$ cat config.mk
export PLATFORM = ihp-sg13g2
export DESIGN_NAME = seg7_scan_decoder
export DESIGN_NICKNAME = d
export VERILOG_FILES = /design/src/rtl/seg7_pkg.sv /design/src/rtl/seg7_to_bcd.sv /design/src/rtl/seg7_scan_decoder.sv
export SDC_FILE = /design/constraint.sdc
export NUM_CORES = 1
export LEC_CHECK = 0
export BUFFER_PORTS_ARGS = -buffer_cell sg13g2_buf_1
export CORE_MARGIN = 24
export CORE_UTILIZATION = 50
export DETAILED_ROUTE_END_ITERATION = 10
export PLACE_DENSITY = 0.83
export SKIP_LAST_GASP = 1
export SLEW_MARGIN = 5
export SYNTH_ARGS = -nofsm -noshare
export SYNTH_HDL_FRONTEND = slang
export SYNTH_HIERARCHICAL = 1
export SYNTH_SLANG_ARGS = --single-unit
$ cat constraint.sdc
create_clock -name clk -period 1.13 [get_ports clk]
set_clock_uncertainty 0.1 [all_clocks]
set_input_delay 0.0565 -clock clk [delete_from_list [all_inputs] [get_ports clk]]
set_output_delay 0.0565 -clock clk [all_outputs]
set_load 0.05 [all_outputs]
$ cat src/rtl/seg7_pkg.sv
// Shared 7-segment definitions for the BCD-to-segment encoder and the scan decoder.
// Latency: n/a (constants and pure functions only).
// Backpressure: n/a.
// Segment vectors are ordered {a,b,c,d,e,f,g}: bit 6 = a, bit 0 = g, 1 = segment lit.
package seg7_pkg;

    localparam int SEG_W = 7;

    // Bit positions of each segment inside a pattern vector
    localparam int SEG_A = 6;
    localparam int SEG_B = 5;
    localparam int SEG_C = 4;
    localparam int SEG_D = 3;
    localparam int SEG_E = 2;
    localparam int SEG_F = 1;
    localparam int SEG_G = 0;

    localparam logic [SEG_W-1:0] SEG_0 = 7'b1111110;
    localparam logic [SEG_W-1:0] SEG_1 = 7'b0110000;
    localparam logic [SEG_W-1:0] SEG_2 = 7'b1101101;
    localparam logic [SEG_W-1:0] SEG_3 = 7'b1111001;
    localparam logic [SEG_W-1:0] SEG_4 = 7'b0110011;
    localparam logic [SEG_W-1:0] SEG_5 = 7'b1011011;
    localparam logic [SEG_W-1:0] SEG_6 = 7'b1011111;
    localparam logic [SEG_W-1:0] SEG_7 = 7'b1110000;
    localparam logic [SEG_W-1:0] SEG_8 = 7'b1111111;
    localparam logic [SEG_W-1:0] SEG_9 = 7'b1111011;

    // Nibble reported for any pattern that is not an exact digit glyph
    localparam logic [3:0] BCD_ERR = 4'hF;

    // Builds a pattern vector from individual segment levels in {a..g} order
    function automatic logic [SEG_W-1:0] seg_pack(input logic a, input logic b,
                                                  input logic c, input logic d,
                                                  input logic e, input logic f,
                                                  input logic g);
        return {a, b, c, d, e, f, g};
    endfunction

    // Forward map used by the encoder; non-decimal nibbles blank the digit
    function automatic logic [SEG_W-1:0] bcd_to_seg(input logic [3:0] digit);
        logic [SEG_W-1:0] pat;
        case (digit)
            4'd0:    pat = SEG_0;
            4'd1:    pat = SEG_1;
            4'd2:    pat = SEG_2;
            4'd3:    pat = SEG_3;
            4'd4:    pat = SEG_4;
            4'd5:    pat = SEG_5;
            4'd6:    pat = SEG_6;
            4'd7:    pat = SEG_7;
            4'd8:    pat = SEG_8;
            4'd9:    pat = SEG_9;
            default: pat = '0;
        endcase
        return pat;
    endfunction

endpackage

$ cat src/rtl/seg7_to_bcd.sv
// Decodes one 7-segment pattern back to a BCD digit; illegal patterns flag err.
// Latency: combinational, zero cycles.
// Backpressure: none (pure function of its input).
// Ports: seg   - pattern {a..g}, 1 = lit
//        bcd   - decoded digit, BCD_ERR when the pattern is not an exact glyph
//        err   - high for any pattern outside the ten legal glyphs
module seg7_to_bcd
    import seg7_pkg::*;
(
    input  logic [SEG_W-1:0] seg,
    output logic [3:0]       bcd,
    output logic             err
);

    always_comb begin
        bcd = BCD_ERR;
        err = 1'b0;
        case (seg)
            SEG_0:   bcd = 4'd0;
            SEG_1:   bcd = 4'd1;
            SEG_2:   bcd = 4'd2;
            SEG_3:   bcd = 4'd3;
            SEG_4:   bcd = 4'd4;
            SEG_5:   bcd = 4'd5;
            SEG_6:   bcd = 4'd6;
            SEG_7:   bcd = 4'd7;
            SEG_8:   bcd = 4'd8;
            SEG_9:   bcd = 4'd9;
            default: err = 1'b1;
        endcase
    end

endmodule

$ cat src/rtl/seg7_scan_decoder.sv
// Recovers a BCD frame from a multiplexed 7-segment bus with per-digit debounce.
// Latency: held pattern captured STABLE_CYCLES-1 edges after first sample; frame one edge later.
// Backpressure: none; the display bus cannot be stalled, frames publish as soon as complete.
// Ports: clk, rst_n         - clock and async active-low reset
//        seg_in, dig_en     - segment levels {a..g} and one-hot digit select
//        bcd_out, digit_err - last complete frame, nibble/bit i = digit i
//        frame_valid        - one-cycle pulse when bcd_out/digit_err update
module seg7_scan_decoder
    import seg7_pkg::*;
#(
    parameter int NUM_DIGITS    = 4,
    parameter int STABLE_CYCLES = 4
) (
    input  logic                    clk,
    input  logic                    rst_n,
    input  logic [SEG_W-1:0]        seg_in,
    input  logic [NUM_DIGITS-1:0]   dig_en,
    output logic [4*NUM_DIGITS-1:0] bcd_out,
    output logic [NUM_DIGITS-1:0]   digit_err,
    output logic                    frame_valid
);

    localparam int         SAMP_W  = NUM_DIGITS + SEG_W;
    localparam logic [7:0] CNT_MAX = 8'(STABLE_CYCLES);

    logic [SAMP_W-1:0]       samp_q;
    logic [SAMP_W-1:0]       samp_cur;
    logic [7:0]              cnt_q;
    logic [7:0]              cnt_nxt;
    logic                    one_hot;
    logic                    same;
    logic                    capture;

    logic [3:0]              dec_bcd;
    logic                    dec_err;

    logic [4*NUM_DIGITS-1:0] slot_bcd_q;
    logic [NUM_DIGITS-1:0]   slot_err_q;
    logic [NUM_DIGITS-1:0]   seen_q;
    logic [NUM_DIGITS-1:0]   seen_nxt;
    logic                    publish_q;
    logic                    frame_done;

    assign samp_cur = {dig_en, seg_in};
    assign one_hot  = $onehot(dig_en);
    assign same     = (samp_cur == samp_q);

    always_comb begin
        cnt_nxt = 8'd0;
        if (!one_hot) begin
            cnt_nxt = 8'd0;
        end else if (same) begin
            cnt_nxt = (cnt_q >= CNT_MAX) ? CNT_MAX : cnt_q + 8'd1;
        end else begin
            cnt_nxt = 8'd1;
        end
    end

    // Capture on reaching the threshold, but not while a run simply stays
    // saturated. The explicit "same" term matters when STABLE_CYCLES is 1:
    // a new pattern then restarts at 1 == CNT_MAX and must still capture.
    assign capture = one_hot && (cnt_nxt == CNT_MAX) && !(same && (cnt_q == CNT_MAX));

    seg7_to_bcd u_dec (
        .seg (seg_in),
        .bcd (dec_bcd),
        .err (dec_err)
    );

    // On the publish edge the old frame's seen bits are dropped first, so a
    // capture on that same edge is the first entry of the new frame.
    always_comb begin
        seen_nxt = publish_q ? '0 : seen_q;
        if (capture) begin
            seen_nxt = seen_nxt | dig_en;
        end
    end

    assign frame_done = capture && (&seen_nxt);

    always_ff @(posedge clk or negedge rst_n) begin
        if (!rst_n) begin
            samp_q      <= '0;
            cnt_q       <= '0;
            slot_bcd_q  <= '0;
            slot_err_q  <= '0;
            seen_q      <= '0;
            publish_q   <= 1'b0;
            bcd_out     <= '0;
            digit_err   <= '0;
            frame_valid <= 1'b0;
        end else begin
            samp_q      <= samp_cur;
            cnt_q       <= cnt_nxt;
            seen_q      <= seen_nxt;
            publish_q   <= frame_done;
            frame_valid <= publish_q;
            if (publish_q) begin
                bcd_out   <= slot_bcd_q;
                digit_err <= slot_err_q;
            end
            for (int i = 0; i < NUM_DIGITS; i++) begin
                if (capture && dig_en[i]) begin
                    slot_bcd_q[4*i +: 4] <= dec_bcd;
                    slot_err_q[i]        <= dec_err;
                end
            end
        end
    end

endmodule
### After elaboration in Yosys (flattened, before gate mapping)

Cells that the tools add are included.

| operators by class | value |
|---|---|
| eq/ne operators | 14 |
| bitwise operators | 1 |
| reductions and logical operators | 11 |
| add/sub/neg operators | 4 |
| muxes and demuxes | 7 |
| magnitude comparators | 1 |

Operator list:

| cell | number |
|---|---|
| $eq A7 B7 Y1 const B | 8 |
| $pmux W4 S10 | 1 |
| $mux W8 | 3 |
| $eq A8 B3 Y1 const B | 2 |
| $eq A7 B6 Y1 const B | 2 |
| $eq A11 B11 Y1 | 1 |
| $reduce_or A10 Y1 | 1 |
| $add A8 B1 Y8 const B | 1 |
| $ge A8 B3 Y1 const B | 1 |
| $logic_and A1 B1 Y1 | 8 |
| $mux W4 | 2 |
| $add A1 B1 Y2 | 2 |
| $or A4 B4 Y4 | 1 |
| $reduce_and A4 Y1 | 1 |
| $add A2 B2 Y3 | 1 |
| $eq A3 B1 Y1 const B | 1 |
| $logic_not A1 Y1 | 1 |
| $mux W1 | 1 |

| word-level totals | value |
|---|---|
| register bits | 65 |
| output and inout bits | 21 |
| input port bits | 13 |

### Logic depth before layout (Yosys ltp)

| depth | value |
|---|---|
| depth after elaboration | 10 |
| gate-level depth with buffers | 6 |

### By module

The synthesis kept the hierarchy.

By module, submodules not included:

| module | seq. area each (µm²) | area each (µm²) | times used | cells each |
|---|---|---|---|---|
| seg7_scan_decoder | 2939.3 | 4256.6 | 1 | 155 |
| seg7_to_bcd | 0.0 | 375.5 | 1 | 36 |

### Least setup slack after synthesis

Ideal clock, no wire load.

| path | value |
|---|---|
| path type | reg2reg |
| from | reg samp_q[5] |
| to | reg slot_bcd_q[13] |
| stages on the path, launching flop included | 7 |
| buffers on the path | 1 |
| required time | 0.912 ns |
| setup slack | -0.022 ns |
| clock period less this slack | 1.152 ns |
| setup time | 0.118 ns |
| arrival | 0.934 ns |
| path through | dfrbpq_1 > xnor2_1 > nand4_1 > nor3_2 > nand4_1 > buf_4 > mux2_1 |

| on the way | value |
|---|---|
| word-level cells in the longest chain between the ends | 7 |

Ends and longest elaborated chain:

| element | line | RTL |
|---|---|---|
| start, declared | seg7_scan_decoder.sv:26 | `logic [SAMP_W-1:0] samp_q;` |
| start signal, assigned | seg7_scan_decoder.sv:93 | `samp_q <= samp_cur;` |
| $eq A11 B11 Y1 * | seg7_scan_decoder.sv:46 | `assign same = (samp_cur == samp_q);` |
| $mux W8 | seg7_scan_decoder.sv:52 | `end else if (same) begin` |
| $mux W8 | seg7_scan_decoder.sv:50 | `if (!one_hot) begin` |
| $eq A8 B3 Y1 | seg7_scan_decoder.sv:62 | `assign capture = one_hot && (cnt_nxt == CNT_MAX) && !(same && (cnt_q == CNT_MAX));` |
| $logic_and A1 B1 Y1 | seg7_scan_decoder.sv:62 |  |
| $logic_and A1 B1 Y1 * | seg7_scan_decoder.sv:62 |  |
| $logic_and A1 B1 Y1 * | seg7_scan_decoder.sv:103 | `if (capture && dig_en[i]) begin` |
| end signal, assigned | seg7_scan_decoder.sv:85 | `slot_bcd_q <= '0;` |
| end signal, assigned by index | seg7_scan_decoder.sv:104 | `slot_bcd_q[4*i +: 4] <= dec_bcd;` |
| end, declared | seg7_scan_decoder.sv:37 | `logic [4*NUM_DIGITS-1:0] slot_bcd_q;` |

Mark *: on every way between the ends. The rest lies on a longest branch, timed or not.
A chain may end at the register's enable or synchronous reset.

### Worst setup path after layout

| path | value |
|---|---|
| from | reg samp_q[9] |
| to | reg slot_bcd_q[6] |

The elaborated chain is that of the path after synthesis.

==> results.sh <==
export IMPL_fin_hold_ws_ps=16.2
export IMPL_path_cells="xnor2_1 -> nand4_1 -> nor3_2 -> nand4_1 -> buf_4 -> mux2_1"
export IMPL_core_mm2=0.00871
export IMPL_drcViolationCount=0
export IMPL_rsz0062_at_grt="yes"
export IMPL_fin_area_mm2=0.00580
export IMPL_globalRouteOverflowTotal=0
export IMPL_period_share_pct=108
export IMPL_cts_sinks=60
export IMPL_cts_buffers_inserted=17
export IMPL_dieArea_mm2=0.0208
export IMPL_first_global_vias=1827
export IMPL_pwr_share_clk_pct=35.0
export IMPL_avgSynthCellArea_um2=24.3
export IMPL_critPathMaxStageDelay_ps=180
export IMPL_clockBufferDepth=2
export IMPL_min_path_type="in -> reg"
export IMPL_critPathTopFamily="simple AND/OR/NAND/NOR gates"
export IMPL_fin_crit_ps=1210
export IMPL_cp_required_ps=1230
export IMPL_start_util_pct=53.2
export IMPL_ioPinCount=34
export IMPL_p_leak_nw=225
export IMPL_combPwrFrac_pct=3.7
export IMPL_drt_first_pass_iters=4
export IMPL_powerDensity_mw_per_mm2=809
export IMPL_max_freq_mhz=823
export IMPL_grt_pass1_wl_um=11900
export IMPL_route_metal3_wl_um=3400
export IMPL_drive_gt1_share_pct=12.6
export IMPL_setup_viol=26
export IMPL_yosys_warnings=4
export IMPL_clk_insertion_delay_late_ps=330
export IMPL_synthesis_nets=204
export IMPL_fin_cells=294
export IMPL_wl_metal2_um=3750
export IMPL_area_delta_synth_final_pct=25.3
export IMPL_grt_max_degree=17
export IMPL_tap_cells=0
export IMPL_drtIter0Drc=83
export IMPL_cts_tree="done"
export IMPL_seq_area_frac_synth_pct=63.5
export IMPL_vias_per_cell=5.76
export IMPL_worst_pin_slew_ps=250
export IMPL_synth_cells=191
export IMPL_final_hold_violation_count=0
export IMPL_grt_use_total_pct=5.12
export IMPL_dpl_instance_area_mm2=0.00516
export IMPL_final_nets=305
export IMPL_critPathCaptureType="flip-flop"
export IMPL_htreeDepth=4
export IMPL_drv_slew=0
export IMPL_dr_wl_metal4_um=79
export IMPL_worst_slack_ps=-84.9
export IMPL_final_setup_tns_ps=-1720
export IMPL_peakVddDrop_v=0.00567
export IMPL_cts_root_buf="buf_4"
export IMPL_path_common_cell="nand4_1"
export IMPL_antenna_cells=0
export IMPL_syn_cell_area_mm2=0.00463
export IMPL_detail_route_antenna_nets=0
export IMPL_gp_congestion=0.481
export IMPL_fin_util_pct=66.6
export IMPL_place_hpwl_um=5530
export IMPL_fanout_violations=1
export IMPL_dieHeight_um=144
export IMPL_routed_wl_um=7230
export IMPL_synth_seq_cells=60
export IMPL_switching_power_w=0.000672
export IMPL_status="finished with violations"
export IMPL_place_inst=258
export IMPL_rows=24
export IMPL_cp_max_fo=6
export IMPL_num_vias=1692
export IMPL_arrival_ps=1310
export IMPL_ys_types=26
export IMPL_die_w_um=144
export IMPL_antenna_found_initial=0
export IMPL_clk_pin_slew_ps=30
export IMPL_drt_wirelength_per_cell_um=24.6
export IMPL_numPortBuffers=33
export IMPL_p_sw_share_pct=14.3
export IMPL_start_kind="flip-flop"
export IMPL_crit_slowest_cell="dfrbpq_1"
export IMPL_crit_buf_inv=1
export IMPL_crit_type="reg -> reg"
export IMPL_pwr_share_seq_pct=61.2
export IMPL_cap_violations=0
export IMPL_violations="fanout limit, setup timing"
export IMPL_internal_power_w=0.00402
export IMPL_slew_headroom_pct=90.0
==> per-stage QoR <==
stage	worst slack (ps)	power, W
6_report	-84.9	0.00470
3_5_place_dp	-90.3	0.00305
2_1_floorplan	-0.592	0.00296
4_1_cts	-93.5	0.00473
3_3_place_gp	-65.9	0.00305
5_1_grt	-204	0.00485
==> synth_stat cells <==
cell type	n	area, µm²
nor2_1	8	58.1
a22oi_1	1	10.8
nor2b_1	8	72.6
nand4_1	7	76.2
a221oi_1	2	29.0
nor3_2	1	16.3
buf_4	4	58.1
inv_1	2	10.9
buf_1	2	14.5
and2_1	3	27.2
nand2_1	4	29.0
nor3_1	4	36.3
a21o_1	3	38.1
a21oi_1	3	27.2
nor2_2	2	21.8
nand3_1	2	18.1
mux2_1	40	726
nand2b_2	2	29.0
nor4_1	1	10.9
nand2b_1	8	72.6
nand3b_1	1	12.7
or2_1	2	18.1
nor4_2	1	21.8
dfrbpq_1	60	2940
xnor2_1	14	203
o21ai_1	6	54.4
==> cells in the final DEF (no fill, tap or decap), drive strengths merged <==
master        n
a221oi        2
buf          93
dlygate4sd3  12
nor2b         8
a22oi         1
o21ai         6
mux2         40
nand4         7
xnor2        14
or2           2
a21oi         3
dfrbpq       60
nor2         10
nand2b       10
nor4          2
nor3          5
inv           6
a21o          3
and2          3
nand3b        1
nand2         4
nand3         2
==> final timing paths <==
path / start / to / slack, ps / cells after the start
max in group asynchronous: rst_n / bcd_out[9] / 310 / 4
max reg2reg: samp_q[9] / slot_bcd_q[6] / -80 / 6
min in group asynchronous: rst_n / slot_bcd_q[11] / 350 / 3
min reg2reg: cnt_q[2] / cnt_q[1] / 190 / 1
max: samp_q[9] / slot_bcd_q[6] / -80 / 6
min: dig_en[2] / publish_q / 20 / 4
==> worst register-to-register path, stage delays in order, from the launching register on <==
cell and delay [ps]:
dfrbpq_1 180, xnor2_1 90, nand4_1 150, nor3_2 180, nand4_1 130, buf_4 130
mux2_1 150
==> cells by family (layout without fill, tap and decap cells) <==
kind of cell	after synthesis	in the layout	share of synthesized area [%]
xor+xnor	14	14	4.39
buf+inv	8	111	1.80
compound gates	15	15	3.45
flops	60	60	63.5
simple gates	54	54	11.2
mux	40	40	15.7
==> power groups by stage <==
stage / Clock [W] / Sequential [W] / Combinational (W)
after floorplan: 0 / 0.00290 / 0.0000582
after global placement: 0 / 0.00290 / 0.000144
after detailed placement: 0 / 0.00290 / 0.000148
after CTS: 0.00168 / 0.00288 / 0.000174
after global routing: 0.00179 / 0.00288 / 0.000193
final: 0.00165 / 0.00288 / 0.000174
==> state kept, by name, summed over array words and instances, names as in the netlist <==
register,flops
bcd_out,16
slot_bcd_q,16
samp_q,11
digit_err,4
seen_q,4
slot_err_q,4
cnt_q,3
frame_valid,1
publish_q,1
==> cell type report <==
type	count	area (µm²)
inverters	2	10.9
flip-flops and latches	60	2940
clock buffers	17	392
clock inverters	4	21.8
fillers	388	2900
multi-input cells	123	1620
repair buffers	88	820
==> repair_timing <==
action	4_1_cts	5_1_grt
hold buffers	12	0
setup buffers	2	1
endpoints found under the hold margin	16	0
pin swaps	1	0
setup endpoints to repair	25	28
gates resized for setup	3	0
==> routing by layer <==
layer | global-route usage [%] | part of all wire (%) | vias up
Metal1 | - | - | 920
Metal3 | 8.75 | 47 | 28
Metal4 | 0 | 1.1 | 0
Metal2 | 12.1 | 52 | 744
Metal5 | 0 | 0 | -
No activity file was read; power rests on OpenSTA's default activity.
